## src/rtl/wordcount_job_sched.sv

```systemverilog
// -----------------------------------------------------------------------------
// wordcount_job_sched
//
// Splits one word-count job into lane-sized chunks. Each chunk is handed to
// the lane engine with a single-cycle kick. The scheduler waits for the lane
// to raise busy and then drop it before it issues the next chunk.
//
// Handshake: a job is accepted on a rising clk edge where job_valid and
// job_ready are both high. job_ready is high only while idle. The requester
// holds job_valid, job_num_words and job_addr steady until that edge.
//
// Ports
//   clk, reset_n          clock, asynchronous active-low reset
//   job_valid/job_ready   job request handshake
//   job_num_words         total 128-bit words in the job
//   job_addr              byte offset of the first word
//   abort                 stop issuing chunks (sticky until FINISH)
//   job_done              one-cycle completion pulse
//   job_status            0 ok, 1 aborted, 2 timeout (valid with job_done)
//   chunks_done           chunks completed in the current/last job
//   sched_busy            high whenever the FSM is not idle
//   sac_ready/sac_busy    lane engine status
//   sac_kick              one-cycle lane start pulse
//   sac_num_of_words      words in the current chunk
//   sac_memory_offset     byte offset of the current chunk
//   state_dbg             current FSM state, for observation only
// -----------------------------------------------------------------------------
module wordcount_job_sched #(
  parameter int unsigned CHUNK_WORDS  = 256,
  parameter int unsigned BUSY_TIMEOUT = 1024
) (
  input  logic        clk,
  input  logic        reset_n,
  input  logic        job_valid,
  output logic        job_ready,
  input  logic [31:0] job_num_words,
  input  logic [63:0] job_addr,
  input  logic        abort,
  output logic        job_done,
  output logic [1:0]  job_status,
  output logic [31:0] chunks_done,
  output logic        sched_busy,
  input  logic        sac_ready,
  output logic        sac_kick,
  input  logic        sac_busy,
  output logic [31:0] sac_num_of_words,
  output logic [63:0] sac_memory_offset,
  output logic [2:0]  state_dbg
);

  localparam logic [2:0] S_IDLE       = 3'd0;
  localparam logic [2:0] S_WAIT_READY = 3'd1;
  localparam logic [2:0] S_KICK       = 3'd2;
  localparam logic [2:0] S_WAIT_HI    = 3'd3;
  localparam logic [2:0] S_WAIT_LO    = 3'd4;
  localparam logic [2:0] S_NEXT       = 3'd5;
  localparam logic [2:0] S_FINISH     = 3'd6;

  localparam logic [1:0] ST_OK      = 2'd0;
  localparam logic [1:0] ST_ABORT   = 2'd1;
  localparam logic [1:0] ST_TIMEOUT = 2'd2;

  localparam logic [31:0] CHUNK_W = 32'(CHUNK_WORDS);

  // The counter holds 0..BUSY_TIMEOUT-1, one count per WAIT_HI cycle.
  localparam int unsigned TW = (BUSY_TIMEOUT > 1) ? $clog2(BUSY_TIMEOUT) : 1;
  localparam logic [TW-1:0] TO_LAST = TW'(BUSY_TIMEOUT - 1);

  logic [2:0]    state_q, state_d;
  logic [31:0]   rem_q, rem_d;
  logic [63:0]   addr_q, addr_d;
  logic [31:0]   num_q, num_d;
  logic [63:0]   off_q, off_d;
  logic [31:0]   chunks_q, chunks_d;
  logic          abort_q, abort_d;
  logic [TW-1:0] to_cnt_q, to_cnt_d;
  logic [1:0]    status_q, status_d;
  logic          ready_q, ready_d;

  logic [31:0]   chunk_sz;
  logic [31:0]   rem_after;
  logic [63:0]   addr_step;
  logic          abort_seen;

  // Chunk never exceeds what is left, so rem cannot underflow.
  assign chunk_sz   = (rem_q > CHUNK_W) ? CHUNK_W : rem_q;
  assign rem_after  = rem_q - num_q;
  assign addr_step  = {28'd0, num_q, 4'd0};
  // The flag plus the live input, so an abort raised in the deciding
  // cycle itself is not lost.
  assign abort_seen = abort_q | abort;

  always_comb begin
    state_d  = state_q;
    rem_d    = rem_q;
    addr_d   = addr_q;
    num_d    = num_q;
    off_d    = off_q;
    chunks_d = chunks_q;
    to_cnt_d = to_cnt_q;
    status_d = status_q;

    case (state_q)
      S_IDLE: begin
        if (job_valid && ready_q) begin
          rem_d    = job_num_words;
          addr_d   = job_addr;
          chunks_d = 32'd0;
          state_d  = S_WAIT_READY;
        end
      end
      S_WAIT_READY: begin
        // An empty job completes without ever touching the lane.
        if (rem_q == 32'd0) begin
          state_d  = S_FINISH;
          status_d = ST_OK;
        end else if (abort_seen) begin
          state_d  = S_FINISH;
          status_d = ST_ABORT;
        end else if (sac_ready && !sac_busy) begin
          state_d = S_KICK;
          num_d   = chunk_sz;
          off_d   = addr_q;
        end
      end
      S_KICK: begin
        state_d  = S_WAIT_HI;
        to_cnt_d = '0;
      end
      S_WAIT_HI: begin
        if (sac_busy) begin
          state_d = S_WAIT_LO;
        end else if (to_cnt_q == TO_LAST) begin
          state_d  = S_FINISH;
          status_d = ST_TIMEOUT;
        end else begin
          to_cnt_d = to_cnt_q + 1'b1;
        end
      end
      S_WAIT_LO: begin
        if (!sac_busy) begin
          state_d = S_NEXT;
        end
      end
      S_NEXT: begin
        chunks_d = chunks_q + 32'd1;
        rem_d    = rem_after;
        addr_d   = addr_q + addr_step;
        if (abort_seen) begin
          state_d  = S_FINISH;
          status_d = ST_ABORT;
        end else if (rem_after == 32'd0) begin
          state_d  = S_FINISH;
          status_d = ST_OK;
        end else begin
          state_d = S_WAIT_READY;
        end
      end
      S_FINISH: begin
        state_d = S_IDLE;
      end
      default: begin
        state_d = S_IDLE;
      end
    endcase

    // Sticky abort: ignored while idle, dropped once the job finishes.
    abort_d = abort_q;
    if (state_q == S_FINISH) begin
      abort_d = 1'b0;
    end else if (state_q != S_IDLE && abort) begin
      abort_d = 1'b1;
    end

    // Registered so it stays low through reset and rises on the first edge.
    ready_d = (state_d == S_IDLE);
  end

  always_ff @(posedge clk or negedge reset_n) begin
    if (!reset_n) begin
      state_q  <= S_IDLE;
      rem_q    <= 32'd0;
      addr_q   <= 64'd0;
      num_q    <= 32'd0;
      off_q    <= 64'd0;
      chunks_q <= 32'd0;
      abort_q  <= 1'b0;
      to_cnt_q <= '0;
      status_q <= ST_OK;
      ready_q  <= 1'b0;
    end else begin
      state_q  <= state_d;
      rem_q    <= rem_d;
      addr_q   <= addr_d;
      num_q    <= num_d;
      off_q    <= off_d;
      chunks_q <= chunks_d;
      abort_q  <= abort_d;
      to_cnt_q <= to_cnt_d;
      status_q <= status_d;
      ready_q  <= ready_d;
    end
  end

  assign job_ready         = ready_q;
  assign job_done          = (state_q == S_FINISH);
  assign job_status        = status_q;
  assign chunks_done       = chunks_q;
  assign sched_busy        = (state_q != S_IDLE);
  assign sac_kick          = (state_q == S_KICK);
  assign sac_num_of_words  = num_q;
  assign sac_memory_offset = off_q;
  assign state_dbg         = state_q;

endmodule
```

## config.mk

```make
export PLATFORM = asap7
export DESIGN_NAME = wordcount_job_sched
export DESIGN_NICKNAME = d
export VERILOG_FILES = /design/src/rtl/wordcount_job_sched.sv
export SDC_FILE = /design/constraint.sdc
export NUM_CORES = 1
export LEC_CHECK = 0
export ABC_AREA = 1
export BUFFER_PORTS_ARGS = -buffer_cell BUFx2_ASAP7_75t_R
export CAP_MARGIN = 10
export CORE_UTILIZATION = 53
export CORNER = WC
export DETAILED_ROUTE_END_ITERATION = 16
export PLACE_DENSITY = 0.9
export SKIP_LAST_GASP = 1
export SLEW_MARGIN = 20
export SYNTH_ARGS = -nofsm -noshare
export SYNTH_HDL_FRONTEND = slang
export SYNTH_SLANG_ARGS = --single-unit
```

## constraint.sdc

```tcl
# times in ps, capacitances in fF
create_clock -name clk -period 710 [get_ports clk]
set_clock_uncertainty 5 [all_clocks]
set_input_delay 71 -clock clk [delete_from_list [all_inputs] [get_ports clk]]
set_output_delay 71 -clock clk [all_outputs]
set_load 2 [all_outputs]
```

==> results of run 1 <==
==> layout by cell type, fill, tap and decap left out, types with 7 or more instances in the layout <==
cell | Yosys | routed
AND5x1 | 12 | 12
BUFx6f | 1 | 8
NOR2x2 | 9 | 9
AO21x1 | 171 | 171
INVx1 | 276 | 271
AO22x1 | 31 | 31
BUFx3 | 1 | 11
AOI21x1 | 63 | 63
NAND2x1 | 104 | 103
INVx3 | 4 | 7
XNOR2x2 | 8 | 8
OA21x2 | 31 | 31
AO32x1 | 23 | 23
BUFx2 | 102 | 492
OR3x1 | 17 | 17
XOR2x2 | 49 | 49
INVx2 | 12 | 16
TIELOx1 | 1 | 23
AND2x2 | 67 | 67
AND3x1 | 72 | 69
OR2x2 | 7 | 7
OAI21x1 | 57 | 57
AND4x1 | 9 | 9
BUFx8 | 0 | 32
NOR3x1 | 7 | 7
NAND2x2 | 10 | 11
TIEHIx1 | 1 | 218
AO221x1 | 24 | 24
DFFASRHQNx1 | 218 | 218
OAI22x1 | 8 | 8
NAND3x1 | 15 | 15
NOR2x1 | 180 | 180
==> routing by layer <==
| metal | global-route usage | vias up | part of all wire |
|---|---|---|---|
| M7 | 0 | - | 0 |
| M1 | - | 6358 | - |
| M3 | 0.2864 | 1443 | 0.53 |
| M5 | 0.02694 | 2 | 0.035 |
| M6 | 0 | 0 | 0.00019 |
| M2 | 0.2769 | 9188 | 0.30 |
| M4 | 0.03465 | 218 | 0.13 |
==> through the flow <==
stage | worst slack [ps] | hold slack, ps | cells | total power (uW)
after global routing | -8.171 | -0.1633 | 2468 | 1684
after CTS | 0.5906 | 0.009368 | 2428 | 1606
final | 9.460 | 9.514 | 2468 | 1630
after global placement | 7.239 | 83.37 | 2164 | 1303
after floorplan | -33.69 | 37.75 | 1867 | 1175
after detailed placement | -10.86 | 84.75 | 2164 | 1320
==> tightest hold or removal path: cells and delay by family <==
kind | cells | cell delay, ps
buffers and inverters | 2 | 54
AO/OA/AOI/OAI | 2 | 59
==> final timing paths <==
| check | endpoint | from | cells past startpoint |
|---|---|---|---|
| max | job_ready$_DFF_PN0_ | sac_num_of_words[1]$_DFFE_PN0P_ | 16 |
| min | rem_q[7]$_DFFE_PN0P_ | job_num_words[7] | 4 |
| max reg2reg | job_ready$_DFF_PN0_ | sac_num_of_words[1]$_DFFE_PN0P_ | 16 |
| min reg2reg | addr_q[41]$_DFFE_PN0P_ | addr_q[41]$_DFFE_PN0P_ | 1 |
| max in group asynchronous | addr_q[26]$_DFFE_PN0P_ | reset_n | 4 |
| min in group asynchronous | chunks_done[28]$_DFFE_PN0P_ | reset_n | 4 |
==> layout make-up <==
| type | instances | share of cell area |
|---|---|---|
| inverter | 294 | 0.05075 |
| multi-input combinational | 1010 | 0.4043 |
| clock inverter | 3 | 0.0008320 |
| tap | 146 | 0.01620 |
| clock buffer | 47 | 0.02801 |
| timing repair buffer | 509 | 0.1454 |
| sequential | 218 | 0.3144 |
| tie | 241 | 0.04010 |
==> synth_stat cells (2+ instances only) <==
cell type,count
AND3x1,72
AO22x1,31
OAI22x1,8
OR4x1,6
AND2x2,67
AO32x1,23
NOR3x1,7
AND4x1,9
AOI21x1,63
NAND3x1,15
AO21x1,171
OR5x1,2
DFFASRHQNx1,218
NAND2x1,104
XNOR2x2,8
OA21x2,31
AO221x1,24
NOR2x1,180
FAx1,3
NAND3x2,3
OAI21x1,57
OA211x2,6
INVx4,2
NAND2x2,10
INVx2,12
XOR2x2,49
INVx3,4
AOI22x1,5
AND5x1,12
OR3x1,17
BUFx2,102
INVx1,276
AOI221x1,2
NOR2x2,9
OR2x2,7
XNOR2x1,2
==> report_power, final <==
group          switching, uW  internal, uW
Combinational            483           386
Clock                    104           155
Sequential              94.3           405
==> logic make-up after synthesis <==
kind of cell    Yosys count  share of synthesized area
compound gates          424                     0.2186
simple gates            523                     0.2384
xor+xnor                 59                    0.04526
other cells               2                  0.0004172
buf+inv                 398                    0.09971
fa+ha+maj                 4                   0.003546
flops                   218                     0.3941
==> state kept, by name, summed over array words and instances, names as in the netlist <==
signal,cells
job_ready,1
state_dbg,3
abort_q,1
sac_num_of_words,9
to_cnt_q,10
sac_memory_offset,64
rem_q,32
addr_q,64
job_status,2
chunks_done,32
==> timing repair <==
action / CTS / global route
setup buffers: 5 / 17
hold buffers: 209 / 23
pin swaps: 1 / 17
endpoints found under the hold margin: 191 / 23
endpoints found under the setup margin: 8 / 21
==> results.json, run 1 <==
{
  "first_pass_iters": 4,
  "power.density_nw_per_um2": 6201,
  "setup_viol": 0,
  "cp_top_family": "simple AND/OR/NAND/NOR gates",
  "root_buffer": "BUFx4",
  "synthCells": 1628,
  "coreArea_um2": 390.6,
  "synthFlopType": "DFFASRHQNx1",
  "fp-row-count": 73,
  "grt_pass1_vias": 16170,
  "worstPathRequired_ps": 820,
  "path_common_cell": "NAND2x1",
  "cts_tree": "built",
  "crit_buf_inv": 2,
  "cts_buffers": 27,
  "clock_path_buffers": 3,
  "tightest_slew_ps": 222.5,
  "syn_area_per_cell_um2": 0.1288,
  "dieHeight_um": 21.89,
  "peakVddDrop_mv": 2.143,
  "io_pins": 239,
  "h-tree-depth": 1,
  "yosys-top-cells-area": "DFFASRHQNx1 39%, NOR2x1 7.5%, AO21x1 7.1%",
  "rsz0062_at_grt": "true",
  "seq_area_um2": 82.64,
  "yosysSeqAreaShare": 0.3941,
  "dpl_cell_area_um2": 236.3,
  "final_core_utilization": 0.6729,
  "p_leak_uw": 2.678,
  "port-buffer-count": 215,
  "ff2ff_setup_slack_ps": 9,
  "place_congestion": 0.6144,
  "drt-total-wl_mm": 5.289,
  "synth-warning-count": 1,
  "hold_violations": 0,
  "syn_area_um2": 209.7,
  "area_growth_pct": 25.35,
  "diodes": 0,
  "crit_slowest_cell": "DFFASRHQNx1",
  "synthArstFlopShare": 1.000,
  "arrival_ps": 811,
  "synth_top_cell_by_area": "DFFASRHQNx1",
  "fin_setup_tns_ps": 0,
  "yosysUniqueCellTypes": 47,
  "wl_per_cell_um": 2.143,
  "grt_max_degree": 92,
  "hp-class": "in2reg",
  "worstSetupPathType": "reg2reg",
  "finalNetCount": 2406,
  "netlist.area_leader.share": 0.3941,
  "worstPathMaxFanout": 7,
  "global_route.overflow_total": 0,
  "cts_sinks": 218,
  "min_period_ps": 700.5,
  "die_w_um": 21.89,
  "clk_latency_ps": 151,
  "ant_nets": 0,
  "stdcell_area_um2": 262.8,
  "ys_ff_latch": 218,
  "clk_pin_slew_worst_paths_ps": 24,
  "multi_input_area_um2": 106.3,
  "dieArea_um2": 479.2,
  "n_fill_cell": 1756,
  "detail_route.iter0.violations": 387,
  "drc": 0,
  "grt_use_total": 0.1287,
  "wl_m2_mm": 1.610,
  "drv_cap": 0,
  "grt_pass1_wl_mm": 8.154,
  "start_util": 0.5368,
  "slew_viol_final": 0,
  "drive_gt1_frac": 0.3368,
  "cp-start-kind": "flip-flop",
  "dp_hpwl_mm": 3.685,
  "finalCritPeriodShare": 0.9867,
  "slowest_delay_ps": 104,
  "wl_m3_mm": 2.788,
  "status": "finished clean",
  "max_freq_ghz": 1.427,
  "maxSlewHeadroom": 0.3048,
  "dr_wl_m4_um": 706,
  "routed-via-count": 17210,
  "worstPathCellList": "INVx3, BUFx2, NAND2x1, NAND2x1, AOI21x1, NAND2x2, NAND2x2, AOI21x1, NAND2x1, XOR2x2, NOR2x1, NAND2x1, NOR3x1, AOI21x1, OAI21x1, NOR3x2",
  "viasPerCell": 6.973,
  "endpoint_kind": "flip-flop"
}
(Power assumes the default switching activity.)
==> inputs of run 2 (changes only) <==
--- a/config.mk
+++ b/config.mk
@@ -12,6 +12,7 @@
 export CORNER = WC
 export DETAILED_ROUTE_END_ITERATION = 16
 export PLACE_DENSITY = 0.9
+export SETUP_SLACK_MARGIN = 15.0
 export SKIP_LAST_GASP = 1
 export SLEW_MARGIN = 20
 export SYNTH_ARGS = -nofsm -noshare
==> run 2 against run 1 <==
Via count increased by 0.66%. Sequential power about the same. Combinational power about the same. Clock power decreased by 2%. Highest routed layer is now M5. Largest cell class unchanged. Sequential cell count unchanged. Non-clock buffer count decreased by 1. Register-to-register slack improved by 13 ps. Setup slack improved by 13 ps. Final area about the same. Die area unchanged.
==> results.json, run 2 (synthesis results as in run 1) <==
{
  "status": "finished clean",
  "hp-class": "in2async",
  "clk_latency_ps": 148,
  "path_common_cell": "OAI21x1",
  "clk_pin_slew_worst_paths_ps": 24,
  "rsz0062_at_grt": "true",
  "port-buffer-count": 215,
  "maxSlewHeadroom": 0.1815,
  "hold_violations": 0,
  "worstSetupPathType": "reg2reg",
  "io_pins": 239,
  "detail_route.iter0.violations": 476,
  "grt_max_degree": 90,
  "p_leak_uw": 2.691,
  "drc": 0,
  "ant_nets": 0,
  "r2r_cells": 17,
  "drv_cap": 0,
  "diodes": 0,
  "setup_viol": 0,
  "wl_per_cell_um": 2.155,
  "fin_hold_ws_ps": 0.3601,
  "dp_hpwl_mm": 3.672,
  "fin_setup_tns_ps": 0,
  "coreArea_um2": 390.6,
  "ff2ff_setup_slack_ps": 23,
  "p_total_uw": 1625,
  "slowest_delay_ps": 94,
  "crit_slowest_cell": "DFFASRHQNx1",
  "grt_pass1_wl_mm": 8.165,
  "grt_pass1_vias": 16170,
  "worstPathRequired_ps": 820,
  "p_clk_frac": 0.157,
  "dieHeight_um": 21.89,
  "min_period_ps": 687.5,
  "finalNetCount": 2406,
  "fp-row-count": 73,
  "final_cells": 2467,
  "die_w_um": 21.89,
  "clock_path_buffers": 3,
  "seq_power_share": 0.309,
  "power.internal_uw": 941.2,
  "endpoint_kind": "flip-flop",
  "tightest_slew_ps": 261.9,
  "viasPerCell": 7.022,
  "h-tree-depth": 1,
  "drt-total-wl_mm": 5.317,
  "finalCritPeriodShare": 0.9682,
  "peakVddDrop_mv": 1.940,
  "area_growth_pct": 25.43,
  "place_congestion": 0.6013,
  "arrival_ps": 798,
  "cts_buffers": 28,
  "r2r-end": "job_ready$_DFF_PN0_",
  "final_core_utilization": 0.6734,
  "final_cell_mix": "493 x BUFx2, 270 x INVx1, 218 x DFFASRHQNx1, 218 x TIEHIx1, 179 x NOR2x1",
  "start_util": 0.5368,
  "slew_viol_final": 0,
  "worstPathMaxFanout": 4,
  "max_freq_ghz": 1.455,
  "global_route.overflow_total": 0,
  "reg2reg_from": "sac_num_of_words[0]$_DFFE_PN0P_",
  "grt_use_total": 0.1290,
  "crit_buf_inv": 4,
  "drive_gt1_frac": 0.3386,
  "root_buffer": "BUFx4",
  "cts_tree": "built",
  "dp.cells": 2163,
  "cp_top_family": "simple AND/OR/NAND/NOR gates",
  "cts_sinks": 218,
  "switching_share": 0.4192,
  "power.density_nw_per_um2": 6179,
  "final_common_cell": "BUFx2",
  "p_comb_frac": 0.535,
  "dieArea_um2": 479.2,
  "first_pass_iters": 4,
  "routed-via-count": 17320,
  "worstPathCellList": "BUFx3, INVx4, NAND2x2, INVx2, FAx1, INVx1, OAI21x1, NAND3x1, AOI21x1, NOR2x1, XOR2x2, OAI21x1, NOR2x1, NAND3x2, NOR3x1, OAI21x1, NOR3x2",
  "cp-start-kind": "flip-flop",
  "power.switching_uw": 681.2
}
[run 2: worst min-delay path: cells and delay by family]
kind                   cells  cell delay, ps
buffers and inverters      4             123
[run 2: worst max path at each step]
stage | from | to | slack [ps] | depth (start not counted)
after global routing | sac_num_of_words[0]$_DFFE_PN0P_ | job_ready$_DFF_PN0_ | 2 | 17
final | sac_num_of_words[0]$_DFFE_PN0P_ | job_ready$_DFF_PN0_ | 23 | 17
after global placement | sac_num_of_words[0]$_DFFE_PN0P_ | job_ready$_DFF_PN0_ | 19 | 17
after floorplan | sac_num_of_words[0]$_DFFE_PN0P_ | addr_q[61]$_DFFE_PN0P_ | -34 | 16
after detailed placement | sac_num_of_words[0]$_DFFE_PN0P_ | addr_q[61]$_DFFE_PN0P_ | 7 | 16
after CTS | sac_num_of_words[0]$_DFFE_PN0P_ | addr_q[57]$_DFFE_PN0P_ | 17 | 16
[run 2: per-layer routing]
metal	routed length, um	share of wire	GRT usage
M3	2810	0.53	0.2866
M2	1686	0.32	0.2876
M4	645	0.12	0.02479
M6	0	0	0
M7	0	0	0
M5	174	0.033	0.02661
[run 2: power by group through the flow]
stage               logic (uW)  clock network, uW  registers (uW)
floorplan                  684                  0             491
global placement           806                  0             502
detailed placement         820                  0             504
global route               903                266             508
CTS                        850                256             499
finish                     869                254             502
[run 2: layout make-up]
type | instances | area, um^2
Fill cell | 1754 | 127.6
Multi-Input combinational cell | 1010 | 106.6
Tap cell | 146 | 4.257
Tie cell | 241 | 10.54
Timing Repair Buffer | 508 | 38.23
Clock buffer | 50 | 7.436
Sequential cell | 218 | 82.64
Inverter | 294 | 13.36
[run 2: stage by stage]
step | instance area, um^2 | setup slack (ps)
floorplan | 220.3 | -33.69
global placement | 236.4 | 19.17
detailed placement | 236.4 | 6.898
CTS | 258.3 | 16.76
global route | 263.0 | 2.302
finish | 263.0 | 22.54
[run 2: repair_timing]
action | CTS | global route
pin swaps | 4 | 28
setup endpoints to repair | 16 | 26
setup buffers | 6 | 25
hold endpoints to repair | 189 | 34
hold buffers | 190 | 33
==> inputs of run 3 (changes only) <==
--- a/config.mk
+++ b/config.mk
@@ -8,10 +8,10 @@
 export ABC_AREA = 1
 export BUFFER_PORTS_ARGS = -buffer_cell BUFx2_ASAP7_75t_R
 export CAP_MARGIN = 10
-export CORE_UTILIZATION = 53
+export CORE_UTILIZATION = 60
 export CORNER = WC
 export DETAILED_ROUTE_END_ITERATION = 16
-export PLACE_DENSITY = 0.9
+export PLACE_DENSITY = 0.95
 export SETUP_SLACK_MARGIN = 15.0
 export SKIP_LAST_GASP = 1
 export SLEW_MARGIN = 20
==> constraint.sdc (replaced) <==
# times in ps, capacitances in fF
create_clock -name clk -period 840 [get_ports clk]
set_clock_uncertainty 5 [all_clocks]
set_input_delay 84 -clock clk [delete_from_list [all_inputs] [get_ports clk]]
set_output_delay 84 -clock clk [all_outputs]
set_load 2 [all_outputs]
==> run 3 against run 2 <==
Power fell by 17%. Combinational power fell by 19%. Final area fell by 4.2%. Largest power group unchanged. Non-clock buffer count fell by 134. Largest cell class unchanged. Critical path depth fell by 1. Sequential share of layout area rose by 1.4 points. Final cell count fell by 5.9%.
==> results.json, run 3 (synthesis results as in run 1) <==
{
  "cts_buffers": 27,
  "power.switching_uw": 567.2,
  "clk_latency_ps": 151,
  "die_w_um": 20.69,
  "hold_violations": 0,
  "start_util": 0.6130,
  "arrival_ps": 889,
  "drt-total-wl_mm": 5.099,
  "dp.cells": 2128,
  "setup_viol": 0,
  "coreArea_um2": 342.0,
  "drv_cap": 0,
  "final_cells": 2321,
  "worstPathMaxFanout": 10,
  "fp-row-count": 68,
  "max_freq_ghz": 1.279,
  "power.internal_uw": 777.4,
  "worstSetupPathType": "reg2reg",
  "routed-via-count": 16740,
  "dieArea_um2": 428.2,
  "detail_route.iter0.violations": 352,
  "drc": 0,
  "timing.final.ws_setup_ps": 57.98,
  "wl_per_cell_um": 2.197,
  "rsz0062_at_grt": "false",
  "hold_path.startpoint": "job_addr[1]",
  "seq_power_share": 0.317,
  "min_period_ps": 782.0,
  "finalNetCount": 2271,
  "grt_max_degree": 85,
  "diodes": 0,
  "final_cell_mix": "370 x BUFx2, 273 x INVx1, 218 x DFFASRHQNx1, 218 x TIEHIx1, 180 x NOR2x1",
  "power.density_nw_per_um2": 5348,
  "endpoint_kind": "flip-flop",
  "port-buffer-count": 215,
  "cts_tree": "built",
  "clk_pin_slew_worst_paths_ps": 24,
  "r2r-end": "addr_q[61]$_DFFE_PN0P_",
  "grt_use_total": 0.1418,
  "grt_pass1_vias": 15930,
  "r2r_cells": 16,
  "tightest_slew_ps": 262.3,
  "p_comb_frac": 0.522,
  "finalCritPeriodShare": 0.9310,
  "io_pins": 239,
  "hold_depth": 4,
  "worstPathRequired_ps": 947,
  "final_common_cell": "BUFx2",
  "area_growth_pct": 20.13,
  "global_route.overflow_total": 0,
  "pre_cts_slack_ps": 57.28,
  "dieHeight_um": 20.69,
  "p_clk_frac": 0.161,
  "reg2reg_from": "sac_num_of_words[1]$_DFFE_PN0P_",
  "h-tree-depth": 1,
  "hold_end": "addr_q[1]$_DFFE_PN0P_",
  "status": "finished clean",
  "peakVddDrop_mv": 1.950,
  "maxSlewHeadroom": 0.1804,
  "ff2ff_setup_slack_ps": 58,
  "dp_hpwl_mm": 3.545,
  "root_buffer": "BUFx4",
  "p_leak_uw": 2.478,
  "slew_viol_final": 0,
  "ant_nets": 0,
  "switching_share": 0.4210,
  "fin_setup_tns_ps": 0,
  "grt_pass1_wl_mm": 8.039,
  "hp-class": "in2reg",
  "drive_gt1_frac": 0.2924,
  "cts_sinks": 218,
  "viasPerCell": 7.212,
  "cp-start-kind": "flip-flop",
  "first_pass_iters": 4,
  "place_congestion": 0.5909,
  "clock_path_buffers": 3
}
[run 3: cell count changes in the layout (fill, tap and decap cells not counted), moves of 4 or more]
cell,change
BUFx2,-123
BUFx3,-8
AND3x1,+4
BUFx6f,-5
[run 3: timing repair]
item	in CTS	in global routing
setup endpoints to repair	0	1
hold buffers	142	1
setup buffers	0	2
hold endpoints to repair	170	1
[run 3: critical path, cell delays in order, from the launching register on]
cell         delay, ps
DFFASRHQNx1        113
INVx3               40
FAx1                54
INVx1               38
OA21x2              44
OA21x2              40
AO21x1              46
AOI221x1            52
NOR2x2              49
INVx3               27
NOR2x2              44
NAND2x2             45
INVx2               26
NAND2x2             36
OR2x2               41
AOI21x1             16
OAI21x1             23
[run 3: power by group through the flow]
stage / clock [uW] / sequential [uW] / combinational (uW)
global placement: 0 / 425 / 666
finish: 217 / 426 / 704
global route: 226 / 432 / 731
floorplan: 0 / 415 / 578
detailed placement: 0 / 427 / 681
CTS: 217 / 424 / 693
[run 3: worst max path at each step]
stage	from	to
detailed placement	sac_num_of_words[1]$_DFFE_PN0P_	addr_q[61]$_DFFE_PN0P_
floorplan	sac_num_of_words[0]$_DFFE_PN0P_	addr_q[61]$_DFFE_PN0P_
CTS	sac_num_of_words[1]$_DFFE_PN0P_	addr_q[61]$_DFFE_PN0P_
global placement	sac_num_of_words[1]$_DFFE_PN0P_	addr_q[61]$_DFFE_PN0P_
finish	sac_num_of_words[1]$_DFFE_PN0P_	addr_q[61]$_DFFE_PN0P_
global route	sac_num_of_words[1]$_DFFE_PN0P_	addr_q[61]$_DFFE_PN0P_
[run 3: routing by layer]
layer  routed length, um  global-route usage  share of wire  vias up
M7                     0                   0              0        -
M2                  1527              0.3137           0.30     8909
M4                   691             0.02904           0.14      238
M5                   223             0.03563          0.044        0
M6                     0                   0              0        0
M1                     -                   -              -     6087
M3                  2657              0.3108           0.52     1505
[run 3: final cells by class]
cell class	instances	area, um^2
Tap cell	136	3.966
Fill cell	1386	90.15
Clock buffer	47	7.377
Inverter	294	13.31
Clock inverter	1	0.1166
Multi-Input combinational cell	1010	106.1
Timing Repair Buffer	374	27.89
Sequential cell	218	82.64
Tie cell	241	10.54
[run 3: per-stage QoR]
step	hold WS [ps]	utilization	cell area (um^2)	total power, uW
floorplan	50.75	-	220.1	993.4
detailed placement	84.75	0.6833	233.7	1108
global route	1.335	0.7364	251.9	1389
global placement	84.35	0.6833	233.7	1092
finish	9.651	0.7364	251.9	1347
CTS	2.597	0.7358	251.7	1334
